`config.mk`:
```
export PLATFORM = ihp-sg13g2
export DESIGN_NAME = sm_add_seq_ctrl
export DESIGN_NICKNAME = d
export VERILOG_FILES = /design/src/rtl/sm_add_seq_ctrl.sv
export SDC_FILE = /design/constraint.sdc
export NUM_CORES = 1
export LEC_CHECK = 0
export BUFFER_PORTS_ARGS = -buffer_cell sg13g2_buf_4
export CORE_MARGIN = 25
export CORE_UTILIZATION = 58
export CTS_CLUSTER_SIZE = 6
export DETAILED_ROUTE_END_ITERATION = 8
export HOLD_SLACK_MARGIN = 0.02
export PLACE_DENSITY = 0.86
export SLEW_MARGIN = 20
export SYNTH_ARGS = -nofsm -noshare
export SYNTH_HDL_FRONTEND = slang
export SYNTH_SLANG_ARGS = --single-unit
```
`constraint.sdc`:
```
create_clock -name clk_amisha -period 2.98 [get_ports clk_amisha]
set_clock_uncertainty 0.15 [all_clocks]
set_input_delay 0.298 -clock clk_amisha [delete_from_list [all_inputs] [get_ports clk_amisha]]
set_output_delay 0.298 -clock clk_amisha [all_outputs]
set_load 0.01 [all_outputs]
```
`src/rtl/sm_add_seq_ctrl.sv`:
```
// Operand-entry sequencer for the sign-magnitude adder demo: conditions the
// step/clear buttons, registers A/B for the external adder and latches the result.
module sm_add_seq_ctrl #(
    parameter int N = 4
) (
    input  logic         clk_amisha,
    input  logic         reset_amisha,
    input  logic         btn_next_amisha,
    input  logic         btn_clr_amisha,
    input  logic [N-1:0] sw_amisha,
    input  logic [N-1:0] sum_amisha,
    output logic [N-1:0] a_amisha,
    output logic [N-1:0] b_amisha,
    output logic [N-1:0] mout_amisha,
    output logic         ovf_amisha,
    output logic         done_amisha,
    output logic [2:0]   state_amisha
);

    typedef enum logic [2:0] {
        IDLE  = 3'd0,
        GET_A = 3'd1,
        GET_B = 3'd2,
        ADD   = 3'd3,
        SHOW  = 3'd4
    } state_e;

    state_e state_q, state_d;

    logic [1:0] btn_raw;
    logic [1:0] sync1_q, sync2_q, hist_q, pulse_q;
    logic       next_pulse, clr_pulse;

    logic [N-1:0] a_q, a_d, b_q, b_d, mout_q, mout_d, res_q, res_d;
    logic         ovf_q, ovf_d, done_q, done_d;
    logic [N-1:0] mag_sum;
    logic         ovf_calc;
    logic [N-1:0] sum_fixed;

    assign btn_raw = {btn_clr_amisha, btn_next_amisha};

    // Flops reset high so a button held through reset release reads as "already seen".
    always_ff @(posedge clk_amisha or negedge reset_amisha) begin
        if (!reset_amisha) begin
            sync1_q <= '1;
            sync2_q <= '1;
            hist_q  <= '1;
            pulse_q <= '0;
        end else begin
            sync1_q <= btn_raw;
            sync2_q <= sync1_q;
            hist_q  <= sync2_q;
            pulse_q <= sync2_q & ~hist_q;
        end
    end

    assign next_pulse = pulse_q[0];
    assign clr_pulse  = pulse_q[1];

    // Magnitudes summed at full N bits so the carry into the sign position is visible.
    assign mag_sum   = {1'b0, a_q[N-2:0]} + {1'b0, b_q[N-2:0]};
    assign ovf_calc  = (a_q[N-1] == b_q[N-1]) & mag_sum[N-1];
    assign sum_fixed = {sum_amisha[N-1] & (|sum_amisha[N-2:0]), sum_amisha[N-2:0]};

    always_ff @(posedge clk_amisha or negedge reset_amisha) begin
        if (!reset_amisha) begin
            state_q <= IDLE;
        end else begin
            state_q <= state_d;
        end
    end

    always_comb begin
        state_d = state_q;
        if (clr_pulse) begin
            state_d = IDLE;
        end else begin
            case (state_q)
                IDLE:    if (next_pulse) state_d = GET_A;
                GET_A:   if (next_pulse) state_d = GET_B;
                GET_B:   if (next_pulse) state_d = ADD;
                ADD:     state_d = SHOW;
                SHOW:    if (next_pulse) state_d = GET_A;
                default: state_d = IDLE;
            endcase
        end
    end

    always_comb begin
        a_d    = a_q;
        b_d    = b_q;
        mout_d = mout_q;
        res_d  = res_q;
        ovf_d  = 1'b0;
        done_d = 1'b0;
        if (clr_pulse) begin
            a_d    = '0;
            b_d    = '0;
            mout_d = '0;
            res_d  = '0;
        end else begin
            case (state_q)
                GET_A: begin
                    mout_d = sw_amisha;
                    if (next_pulse) a_d = sw_amisha;
                end
                GET_B: begin
                    mout_d = sw_amisha;
                    if (next_pulse) b_d = sw_amisha;
                end
                ADD: begin
                    res_d  = sum_fixed;
                    mout_d = sum_fixed;
                    ovf_d  = ovf_calc;
                    done_d = 1'b1;
                end
                SHOW: begin
                    mout_d = res_q;
                    ovf_d  = ovf_q & ~next_pulse;
                end
                default: ;
            endcase
        end
    end

    always_ff @(posedge clk_amisha or negedge reset_amisha) begin
        if (!reset_amisha) begin
            a_q    <= '0;
            b_q    <= '0;
            mout_q <= '0;
            res_q  <= '0;
            ovf_q  <= 1'b0;
            done_q <= 1'b0;
        end else begin
            a_q    <= a_d;
            b_q    <= b_d;
            mout_q <= mout_d;
            res_q  <= res_d;
            ovf_q  <= ovf_d;
            done_q <= done_d;
        end
    end

    assign a_amisha     = a_q;
    assign b_amisha     = b_q;
    assign mout_amisha  = mout_q;
    assign ovf_amisha   = ovf_q;
    assign done_amisha  = done_q;
    assign state_amisha = state_q;

endmodule

```
==> out/qor.txt, run 1 <==
FLOW RUN
---------------------------------------------------------------------------------
Max-cap violations                                                              0

TIMING
---------------------------------------------------------------------------------
Number of failing hold endpoints at the final stage                             0
Share of the clock period used by the worst path after layout               0.462
Measured slew at the worst slew-check pin                                0.225 ns
Unrepaired setup endpoints after global routing                                no
Worst setup margin                                                        1.60 ns
Highest clock rate                                                        727 MHz
Number of max-fanout violations in the final report                             0
Pins Over Slew Limit                                                            0
Total negative setup slack                                                   0 ns
Hold WS                                                                 0.0506 ns
Final period demand of the worst path                                     1.38 ns
Final setup violating endpoints                                                 0
Tightest slew margin relative to the limit                                  0.910

WORST SETUP PATH
---------------------------------------------------------------------------------
Type of origin of the critical path                                     flip-flop
Largest fanout on the critical path                                             8
Most repeated library cell on the critical path                      sg13g2_buf_1
Cell with the biggest individual delay on the critical path          sg13g2_dfrbpq_1
Stage delay of the slowest cell on the critical path                      0.23 ns
CP Data Required Time                                                     2.95 ns
Crit. Startpoint                                                     state_amisha[1]
Data arrival time of the worst path                                       1.34 ns
Launching point of the worst reg2reg path                            state_amisha[1]
Kind of critical path                                                flip-flop to flip-flop
Critical Path Sink Type                                                 flip-flop
Cell-by-cell trace of the critical path                              buf_1 > buf_1 > nor2_2 > mux2_1 > o21ai_1 > a21oi_1

POWER
---------------------------------------------------------------------------------
Proportion of total power due to net switching                              0.222
Proportion of power drawn by the clock network                              0.144
Sequential Power Share                                                      0.621
Switching Power                                                          0.232 mW
Leakage power                                                             81.2 nW
Combinational share of power                                                0.235
Areal power density over the cells                                    352 nW/um^2
Tot Pwr                                                                   1.04 mW
Cell-internal power                                                      0.812 mW
Worst ir drop on vdd                                                      2.22 mV

WORST HOLD PATH
---------------------------------------------------------------------------------
Worst hold start                                                       sync1_q[1]
Class of the tightest hold or removal check                          flip-flop to flip-flop

GRT
---------------------------------------------------------------------------------
Number of antenna violations at the first check in global routing               0
Overflow left after global routing                                              0
Global router's overall resource usage                                     0.0522
First-pass GRT wire length                                                6950 um
Number of global-route vias before repair                                    1049
Largest net degree at the start of global routing                               9

FLOORPLAN
---------------------------------------------------------------------------------
Horizontal extent of the die                                               115 um
Die ar.                                                               13200 sq um
Placement Rows                                                                 16
Number of top-level pins                                                       29
Initial core utilization                                                    0.629
Num tapcells                                                                    0
Standard cell core area                                                3890 sq um
Die height                                                                 115 um

YOSYS
---------------------------------------------------------------------------------
Flip-flop and latch count after synthesis                                      29
Top cells by area in the synthesized netlist                         sg13g2_dfrbpq_1 58%, sg13g2_mux2_1 8.2%, sg13g2_a21oi_1 3.7%
Post-Syn Instances                                                            122
Syn. warnings                                                                   1
Portion of synthesized cell area occupied by the leading cell type          0.580
Post-synth top area cell                                             sg13g2_dfrbpq_1
Synth Cell Area                                                        2450 sq um
Unique masters post-synth                                                      28
Sequential share of the synthesized area                                    0.580
Number of nets produced by synthesis                                          134
Post-Synthesis Mean Instance Area                                      20.1 sq um

CELLS AND AREA
---------------------------------------------------------------------------------
Fraction of final layout cells sized beyond drive strength 1                0.260
NumNets Final                                                                 180
Post-synthesis to final-layout area growth                                  21.1%
Leading cell type in the layout, fill and taps excluded              sg13g2_dfrbpq_1
Most used cells in the layout excluding fill and tap cells           29 x sg13g2_dfrbpq_1, 28 x sg13g2_buf_4, 12 x sg13g2_nand2_1
Number of antenna cells inserted                                                0

PLACED DESIGN
---------------------------------------------------------------------------------
Number of buffers added on ports                                               28
Sum of net half-perimeters after detailed placement                       3510 um
Gpl congestion                                                              0.470
Placement Setup Slack                                                     1.68 ns

CLOCKING
---------------------------------------------------------------------------------
Clock buffer count from CTS                                                     9
TritonCTS clock tree                                                        built
Clock Pin Slew Worst Setup and Hold Paths                                 0.06 ns
Max Root-Sink Buffers                                                           2
Clock root buffer                                                    sg13g2_buf_2
Worst-skew pair later-pin latency                                         0.24 ns
H-Tree Depth                                                                    3
Setup repair bufs after CTS                                                     0
Clock Sinks                                                                    29

RUN STATUS
---------------------------------------------------------------------------------
Run status                                                           finished, final reports clean

DETAILED ROUTING
---------------------------------------------------------------------------------
WL final                                                                  4550 um
Antenna-violating nets left                                                     0
WL Metal3                                                                 1930 um
Routed WL per cell                                                        26.9 um
DRC violations left                                                             0
Per-cell via count in the routed design                                      6.08
Routed length on Metal2                                                   2450 um
DR WL Metal4                                                               162 um
First-pass DRT Iterations                                                       4
Detailed-route via count                                                     1027
Number of DRC markers in iteration 0                                           51

-- critical path: cells and delay by family, from the launching register on --
family	cells	cell delay, ns
AO/OA/AOI/OAI	2	0.18
buffers and inverters	2	0.29
flip-flops	1	0.23
AND/OR/NAND/NOR	1	0.20
multiplexers	1	0.21
-- stage by stage --
| step | area (sq um) | utilization | cells |
|---|---|---|---|
| after detailed placement | 2830 | 0.729 | 155 |
| after CTS | 2930 | 0.754 | 167 |
| after floorplan | 2450 | - | 122 |
| after global routing | 2960 | 0.762 | 169 |
| after global placement | 2830 | 0.729 | 155 |
| final | 2960 | 0.762 | 169 |
-- final timing paths --
kind / endpoint / slack, ns / cells after the start
max reg2reg: mout_amisha[0] / 1.60 / 6
max: mout_amisha[0] / 1.60 / 6
min in group asynchronous: mout_amisha[0] / 0.12 / 1
max in group asynchronous: b_amisha[3] / 2.00 / 3
min: sync2_q[1] / 0.05 / 0
min reg2reg: sync2_q[1] / 0.05 / 0
-- metal layers --
metal | GRT usage | part of all wire | up-vias
Metal1 | - | - | 537
Metal2 | 0.137 | 0.54 | 468
Metal3 | 0.0762 | 0.43 | 22
Metal4 | 0.00331 | 0.036 | 0
Metal5 | 0 | 0 | -
-- layout make-up --
| class | count | area, sq um |
|---|---|---|
| sequential | 29 | 1420 |
| fill | 156 | 925 |
| multi-input combinational | 84 | 913 |
| timing repair buffer | 39 | 504 |
| clock buffer | 9 | 81.6 |
| inverter | 5 | 29.0 |
| clock inverter | 3 | 16.3 |
-- cells in the mapped netlist --
master,instances
sg13g2_nor2b_1,8
sg13g2_o21ai_1,9
sg13g2_or3_1,1
sg13g2_nor2_1,4
sg13g2_mux2_1,11
sg13g2_xnor2_1,2
sg13g2_dfrbpq_1,29
sg13g2_buf_2,1
sg13g2_nand2b_1,3
sg13g2_or2_1,1
sg13g2_a21o_1,1
sg13g2_buf_16,1
sg13g2_nor2_2,1
sg13g2_buf_1,1
sg13g2_mux4_1,1
sg13g2_a21oi_2,2
sg13g2_nor3_1,1
sg13g2_and2_2,1
sg13g2_inv_2,1
sg13g2_nand2_1,12
sg13g2_nand3b_1,1
sg13g2_a21oi_1,10
sg13g2_inv_1,4
sg13g2_nor2b_2,2
sg13g2_buf_8,1
sg13g2_a22oi_1,2
sg13g2_nand4_1,2
sg13g2_nand3_1,9
-- cells by family after synthesis --
| kind of cell | count (synthesis) | share of synthesized area |
|---|---|---|
| simple gates | 46 | 0.168 |
| flops | 29 | 0.580 |
| compound gates | 24 | 0.0963 |
| mux | 12 | 0.0971 |
| buf+inv | 9 | 0.0467 |
| xor+xnor | 2 | 0.0119 |
-- flip-flops by register name, indices dropped and copies added, names as in the netlist --
| signal | flops |
|---|---|
| b_amisha | 4 |
| mout_amisha | 4 |
| res_q | 4 |
| done_amisha | 1 |
| ovf_amisha | 1 |
| pulse_q | 2 |
| state_amisha | 3 |
| a_amisha | 4 |
| sync2_q | 2 |
| hist_q | 2 |
| sync1_q | 2 |
-- what timing repair did --
item / in CTS / in global routing
setup endpoints to repair: 0 / 0
endpoints found under the hold margin: 0 / 2
hold buffers: 0 / 2
resized for setup: 0 / 0
-- power groups by stage --
stage	sequential (mW)	combinational (mW)	clock, mW
finish	0.648	0.245	0.151
floorplan	0.658	0.141	0
global placement	0.652	0.238	0
detailed placement	0.656	0.243	0
CTS	0.649	0.247	0.153
global route	0.654	0.265	0.171
(Power assumes the default switching activity.)
==> run 2: changes to the inputs <==
--- a/config.mk
+++ b/config.mk
@@ -7,11 +7,11 @@
 export LEC_CHECK = 0
 export BUFFER_PORTS_ARGS = -buffer_cell sg13g2_buf_4
 export CORE_MARGIN = 25
-export CORE_UTILIZATION = 58
+export CORE_UTILIZATION = 54
 export CTS_CLUSTER_SIZE = 6
 export DETAILED_ROUTE_END_ITERATION = 8
 export HOLD_SLACK_MARGIN = 0.02
-export PLACE_DENSITY = 0.86
+export PLACE_DENSITY = 0.8
 export SLEW_MARGIN = 20
 export SYNTH_ARGS = -nofsm -noshare
 export SYNTH_HDL_FRONTEND = slang
==> constraint.sdc (replaced) <==
create_clock -name clk_amisha -period 1.4 [get_ports clk_amisha]
set_clock_uncertainty 0.15 [all_clocks]
set_input_delay 0.14 -clock clk_amisha [delete_from_list [all_inputs] [get_ports clk_amisha]]
set_output_delay 0.14 -clock clk_amisha [all_outputs]
set_load 0.01 [all_outputs]
==> out/qor.txt, run 2 (synthesis gave the netlist of run 1 again) <==
PLACED DESIGN
----------------------------------------------------------------------------------------
Sum of net half-perimeters after detailed placement                              3620 um   +3.1%
Gpl congestion                                                                     0.490   +4.3%
Number of buffers added on ports                                                      28   unchanged

TIMING
----------------------------------------------------------------------------------------
Pins Over Slew Limit                                                                   0   unchanged
Share of the clock period used by the worst path after layout                      0.843   +0.382
Final setup violating endpoints                                                        0   unchanged
Unrepaired setup endpoints after global routing                                       no
Total negative setup slack                                                          0 ns   unchanged
Hold WS                                                                        0.0491 ns   -0.00155 ns
Highest clock rate                                                               847 MHz   +17%
Number of max-fanout violations in the final report                                    0   unchanged
Number of failing hold endpoints at the final stage                                    0   unchanged
Measured slew at the worst slew-check pin                                       0.229 ns   +0.00333 ns
Final period demand of the worst path                                            1.18 ns   -0.195 ns
Tightest slew margin relative to the limit                                         0.909   -0.00133

CLOCKING
----------------------------------------------------------------------------------------
Worst-skew pair later-pin latency                                                0.24 ns   about the same
TritonCTS clock tree                                                               built
Max Root-Sink Buffers                                                                  2   unchanged
Clock Sinks                                                                           29   unchanged
Clock root buffer                                                           sg13g2_buf_2
Clock buffer count from CTS                                                            9   unchanged
Resized cells post-CTS                                                                 0   unchanged
H-Tree Depth                                                                           3   unchanged
Clock Pin Slew Worst Setup and Hold Paths                                        0.06 ns   about the same

DETAILED ROUTING
----------------------------------------------------------------------------------------
WL final                                                                         4790 um   +5.3%
Per-cell via count in the routed design                                             6.02   -0.90%
DRC violations left                                                                    0   unchanged
Antenna-violating nets left                                                            0   unchanged
First-pass DRT Iterations                                                              4   unchanged
Number of DRC markers in iteration 0                                                  59   +16%
Detailed-route via count                                                            1078   +5.0%
Routed WL per cell                                                               26.8 um   -0.58%

CELLS AND AREA
----------------------------------------------------------------------------------------
Post-synthesis to final-layout area growth                                         27.1%
Fraction of final layout cells sized beyond drive strength 1                       0.246   -0.0145
Most used cells in the layout excluding fill and tap cells                  29 x sg13g2_dfrbpq_1, 28 x sg13g2_buf_4, 12 x sg13g2_nand2_1
Number of filler cells placed in the layout                                          190   +22%
Number of antenna cells inserted                                                       0   unchanged
Leading cell type in the layout, fill and taps excluded                     sg13g2_dfrbpq_1
NumNets Final                                                                        190   +5.6%

WORST SETUP PATH
----------------------------------------------------------------------------------------
Type of origin of the critical path                                            flip-flop
Cell-by-cell trace of the critical path                                     buf_1 > and2_2 > nand3_1 > a21oi_1
Critical Path Sink Type                                                        flip-flop
CP Data Required Time                                                            1.35 ns   -1.60 ns
Cell with the biggest individual delay on the critical path                 sg13g2_dfrbpq_1
Largest fanout on the critical path                                                    8   unchanged
Kind of critical path                                                       flip-flop to flip-flop
Category of cells accounting for the largest share of critical-path delay   simple AND/OR/NAND/NOR gates
Critical path buffer and inverter count                                                1   -1
Data arrival time of the worst path                                              1.13 ns   -0.21 ns
Stage delay of the slowest cell on the critical path                             0.27 ns   +0.04 ns

GRT
----------------------------------------------------------------------------------------
Overflow left after global routing                                                     0   unchanged
First-pass GRT wire length                                                       7490 um   +7.8%
Number of global-route vias before repair                                           1127   +7.4%
Number of antenna violations at the first check in global routing                      0   unchanged
Global router's overall resource usage                                            0.0500   -0.00219
Largest net degree at the start of global routing                                      9   unchanged

POWER
----------------------------------------------------------------------------------------
Leakage power                                                                    96.5 nW   +19%
Areal power density over the cells                                           723 nW/um^2   +110%
Tot Pwr                                                                          2.25 mW   +120%
Worst ir drop on vdd                                                             7.81 mV   +250%

FLOORPLAN
----------------------------------------------------------------------------------------
Standard cell core area                                                       4290 sq um   +10%
Number of top-level pins                                                              29   unchanged
Horizontal extent of the die                                                      117 um   +2.1%
Die height                                                                        117 um   +2.1%
Initial core utilization                                                           0.571   -0.0583
Die ar.                                                                      13800 sq um   +4.2%
Placement Rows                                                                        17   +1
Num tapcells                                                                           0   unchanged

WORST HOLD PATH
----------------------------------------------------------------------------------------
Class of the tightest hold or removal check                                 primary input to flip-flop

FLOW RUN
----------------------------------------------------------------------------------------
Max-cap violations                                                                     0   unchanged

RUN STATUS
----------------------------------------------------------------------------------------
Run status                                                                  finished, final reports clean

==> run 2: power by group <==
group          internal (mW)  switching (mW)
Combinational          0.310           0.227
Clock                  0.132           0.195
Sequential              1.30          0.0831
==> run 2: path summary, 6_finish.rpt <==
path / start / endpoint / slack, ns / cells past startpoint
max: state_amisha[1] / res_q[3] / 0.22 / 4
min: sw_amisha[2] / a_amisha[2] / 0.05 / 3
max reg2reg: state_amisha[1] / res_q[3] / 0.22 / 4
min reg2reg: sync1_q[0] / sync2_q[0] / 0.05 / 0
max in group asynchronous: reset_amisha / mout_amisha[0] / 0.48 / 3
min in group asynchronous: reset_amisha / sync1_q[0] / 0.32 / 2
==> run 2: layer usage <==
layer	global-route usage	vias up	routed length, um
Metal1	-	557	-
Metal2	0.128	493	2650
Metal3	0.0777	28	2020
Metal4	0	0	128
Metal5	0	-	0
==> run 2: what timing repair did <==
action	4_1_cts	5_1_grt
setup buffers	0	0
endpoints found under the hold margin	12	3
hold buffers	8	2
==> run 2: per-stage QoR <==
step / instances / utilization / setup slack, ns / instance area [sq um]
after floorplan: 122 / - / 0.369 / 2450
after detailed placement: 157 / 0.664 / 0.267 / 2850
after global routing: 179 / 0.725 / 0.142 / 3110
after CTS: 177 / 0.718 / 0.238 / 3080
final: 179 / 0.725 / 0.220 / 3110
after global placement: 157 / 0.664 / 0.316 / 2850
==> run 2: final cells by class <==
cell class / instances / area, sq um / area share
flip-flops and latches: 29 / 1420 / 0.457
multi-input cells: 84 / 913 / 0.293
repair buffers: 49 / 650 / 0.209
clock buffers: 9 / 81.6 / 0.0263
inverters: 5 / 29.0 / 0.00933
clock inverters: 3 / 16.3 / 0.00525
==> run 2: worst reg2reg max path: stages, from the launching register on <==
cell and delay [ns]:
sg13g2_dfrbpq_1 0.27, sg13g2_buf_1 0.22, sg13g2_and2_2 0.19, sg13g2_nand3_1 0.13, sg13g2_a21oi_1 0.09
==> run 3: changes to the inputs <==
--- a/config.mk
+++ b/config.mk
@@ -7,11 +7,11 @@
 export LEC_CHECK = 0
 export BUFFER_PORTS_ARGS = -buffer_cell sg13g2_buf_4
 export CORE_MARGIN = 25
-export CORE_UTILIZATION = 54
+export CORE_UTILIZATION = 49
 export CTS_CLUSTER_SIZE = 6
 export DETAILED_ROUTE_END_ITERATION = 8
 export HOLD_SLACK_MARGIN = 0.02
-export PLACE_DENSITY = 0.8
+export PLACE_DENSITY = 0.77
 export SLEW_MARGIN = 20
 export SYNTH_ARGS = -nofsm -noshare
 export SYNTH_HDL_FRONTEND = slang
==> constraint.sdc (replaced) <==
create_clock -name clk_amisha -period 1 [get_ports clk_amisha]
set_clock_uncertainty 0.15 [all_clocks]
set_input_delay 0.1 -clock clk_amisha [delete_from_list [all_inputs] [get_ports clk_amisha]]
set_output_delay 0.1 -clock clk_amisha [all_outputs]
set_load 0.01 [all_outputs]
==> out/qor.txt, run 3 (synthesis gave the netlist of run 1 again) <==
RUN STATUS
----------------------------------------------------------------------------------------
Run status                                                                  finished, violations left
Violated checks                                                             setup timing

WORST SETUP PATH
----------------------------------------------------------------------------------------
Kind of critical path                                                       flip-flop to flip-flop
Capturing point of the worst reg2reg path                                   mout_amisha[0]
Largest fanout on the critical path                                                    6   -2
Type of origin of the critical path                                            flip-flop
Data arrival time of the worst path                                              0.95 ns   -0.18 ns
Critical Path Sink Type                                                        flip-flop
Cell-by-cell trace of the critical path                                     nor2_2 > buf_1 > mux2_1 > o21ai_1 > a21oi_1
Worst Reg-to-Reg Cells                                                                 5   +1
Cell with the biggest individual delay on the critical path                 sg13g2_dfrbpq_2
Launching point of the worst reg2reg path                                   state_amisha[1]
Stage delay of the slowest cell on the critical path                             0.21 ns   -0.06 ns
Critical path buffer and inverter count                                                1   unchanged
CP Data Required Time                                                            0.94 ns   -0.41 ns
Worst setup slack for register-to-register paths                               -0.006 ns   -0.23 ns
Category of cells accounting for the largest share of critical-path delay     flip-flops

CELLS AND AREA
----------------------------------------------------------------------------------------
FF+latch area                                                                 1420 sq um   +0.25%
NumNets Final                                                                        204   +7.4%
Number of antenna cells inserted                                                       0   unchanged
Area used by multi-input combinational logic                                   925 sq um   +1.4%
Core utilization of the finished layout                                            0.688   -0.0370
Fraction of final layout cells sized beyond drive strength 1                       0.280   +0.0340
Post-synthesis to final-layout area growth                                         34.1%
Most used cells in the layout excluding fill and tap cells                  38 x sg13g2_buf_4, 27 x sg13g2_dfrbpq_1, 21 x sg13g2_buf_1
Number of filler cells placed in the layout                                          219   +15%
Leading cell type in the layout, fill and taps excluded                     sg13g2_buf_4

TIMING
----------------------------------------------------------------------------------------
Tightest slew margin relative to the limit                                         0.918   +0.00882
Unrepaired setup endpoints after global routing                                      yes
Pins Over Slew Limit                                                                   0   unchanged
Number of max-fanout violations in the final report                                    0   unchanged
Final period demand of the worst path                                            1.01 ns   -0.175 ns
Final setup violating endpoints                                                        2   +2
Share of the clock period used by the worst path after layout                       1.01   +0.163
Worst setup margin                                                           -0.00584 ns   -0.225 ns
Highest clock rate                                                               994 MHz   +17%
Measured slew at the worst slew-check pin                                       0.206 ns   -0.0221 ns
Number of failing hold endpoints at the final stage                                    0   unchanged
Hold WS                                                                        0.0491 ns   -0.0000123 ns

FLOORPLAN
----------------------------------------------------------------------------------------
Placement Rows                                                                        18   +1
Initial core utilization                                                           0.513   -0.0576
Num tapcells                                                                           0   unchanged
Die height                                                                        121 um   +2.9%
Number of top-level pins                                                              29   unchanged
Horizontal extent of the die                                                      121 um   +2.9%
Standard cell core area                                                       4770 sq um   +11%
Die ar.                                                                      14600 sq um   +5.8%

POWER
----------------------------------------------------------------------------------------
Worst ir drop on vdd                                                             10.4 mV   +33%
Combinational share of power                                                       0.242   +0.003
Proportion of power drawn by the clock network                                     0.182   +0.037
Areal power density over the cells                                          1030 nW/um^2   +42%
Proportion of total power due to net switching                                     0.217   -0.00797
Sequential Power Share                                                             0.576   -0.040
Switching Power                                                                 0.732 mW   +45%
Leakage power                                                                     119 nW   +23%
Cell-internal power                                                              2.65 mW   +52%

WORST HOLD PATH
----------------------------------------------------------------------------------------
Hold Path Sink                                                               b_amisha[3]
Hold Path Depth                                                                        4   +1
Worst hold start                                                            sw_amisha[3]
Class of the tightest hold or removal check                                 primary input to flip-flop

GRT
----------------------------------------------------------------------------------------
Layer with the highest usage                                                      Metal2
Largest net degree at the start of global routing                                      9   unchanged
Number of global-route vias before repair                                           1094   -2.9%
GR Util Metal2                                                                     0.134   +0.00542
Routing usage on Metal3                                                           0.0711   -0.00653
Global router's overall resource usage                                            0.0493   -0.000711
First-pass GRT wire length                                                       7370 um   -1.5%
Overflow left after global routing                                                     0   unchanged
Number of antenna violations at the first check in global routing                      0   unchanged
Global routing usage on Metal4                                                         0   unchanged

CLOCKING
----------------------------------------------------------------------------------------
Clock Sinks                                                                           29   unchanged
Clock Pin Slew Worst Setup and Hold Paths                                        0.04 ns   -0.02 ns
Max Root-Sink Buffers                                                                  2   unchanged
TritonCTS clock tree                                                               built
Clock root buffer                                                           sg13g2_buf_4
Worst-skew pair later-pin latency                                                0.22 ns   -0.02 ns
Clock buffer count from CTS                                                            9   unchanged
H-Tree Depth                                                                           3   unchanged

DETAILED ROUTING
----------------------------------------------------------------------------------------
DRC violations left                                                                    0   unchanged
Per-cell via count in the routed design                                             5.68   -5.6%
WL final                                                                         4890 um   +2.1%
Number of DRC markers in iteration 0                                                  62   +5.1%
Detailed-route via count                                                            1097   +1.8%
Antenna-violating nets left                                                            0   unchanged
Routed length on Metal2                                                          2770 um   +4.7%
Routed WL per cell                                                               25.3 um   -5.3%
First-pass DRT Iterations                                                              4   unchanged
WL Metal3                                                                        1950 um   -3.1%
DR WL Metal4                                                                      165 um   +29%

FLOW RUN
----------------------------------------------------------------------------------------
Max-cap violations                                                                     0   unchanged

PLACED DESIGN
----------------------------------------------------------------------------------------
Number of buffers added on ports                                                      28   unchanged
Gpl congestion                                                                     0.493   +0.67%
Sum of net half-perimeters after detailed placement                              3660 um   +1.1%

[run 3: per-layer routing]
| metal | vias up | part of all wire |
|---|---|---|
| Metal1 | 590 | - |
| Metal2 | 491 | 0.57 |
| Metal3 | 16 | 0.40 |
| Metal4 | 0 | 0.034 |
| Metal5 | - | 0 |
[run 3: stage by stage]
stage | cell area (sq um) | setup TNS, ns | total power, mW | setup slack (ns) | std cells
6_report | 3280 | -0.0105 | 3.38 | -0.00584 | 193
4_1_cts | 3200 | 0 | 3.36 | 0.000534 | 184
5_1_grt | 3280 | -0.518 | 3.55 | -0.0748 | 193
3_5_place_dp | 2890 | -0.0978 | 2.71 | -0.0297 | 162
3_3_place_gp | 2890 | 0 | 2.69 | 0.0129 | 162
2_1_floorplan | 2450 | 0 | 2.38 | 0.00713 | 122
[run 3: final cells by class]
cell class                      instances  share of cell area
Clock buffer                            9              0.0398
Clock inverter                          3             0.00498
Inverter                                5             0.00884
Sequential cell                        29               0.434
Timing Repair Buffer                   63               0.231
Multi-Input combinational cell         84               0.282
[run 3: worst min-delay path, cell delays in order]
cell and delay [ns]:
sg13g2_buf_4 0.06, sg13g2_nand2b_1 0.06, sg13g2_buf_1 0.09, sg13g2_o21ai_1 0.06
[run 3: repair_timing]
| item | CTS | global route |
|---|---|---|
| hold buffers | 9 | 0 |
| setup buffers | 1 | 9 |
| hold endpoints to repair | 11 | 0 |
| pin swaps | 1 | 6 |
| gates resized for setup | 2 | 5 |
| endpoints found under the setup margin | 11 | 17 |
[run 3: worst max path at each step]
| stage | depth (start not counted) | endpoint | slack (ns) | from |
|---|---|---|---|---|
| 6_report | 5 | mout_amisha[0] | -0.006 | state_amisha[1] |
| 5_1_grt | 4 | ovf_amisha | -0.07 | state_amisha[0] |
| 4_1_cts | 4 | ovf_amisha | 0.0005 | state_amisha[1] |
| 3_5_place_dp | 4 | mout_amisha[0] | -0.03 | state_amisha[1] |
| 3_3_place_gp | 4 | mout_amisha[0] | 0.01 | state_amisha[1] |
| 2_1_floorplan | 4 | mout_amisha[2] | 0.007 | state_amisha[1] |
[run 3: power groups by stage]
stage	Combinational, mW	Clock, mW	Sequential, mW
after global routing	0.894	0.692	1.97
after CTS	0.779	0.630	1.95
final	0.819	0.614	1.95
after global placement	0.734	0	1.96
after detailed placement	0.746	0	1.96
after floorplan	0.420	0	1.96
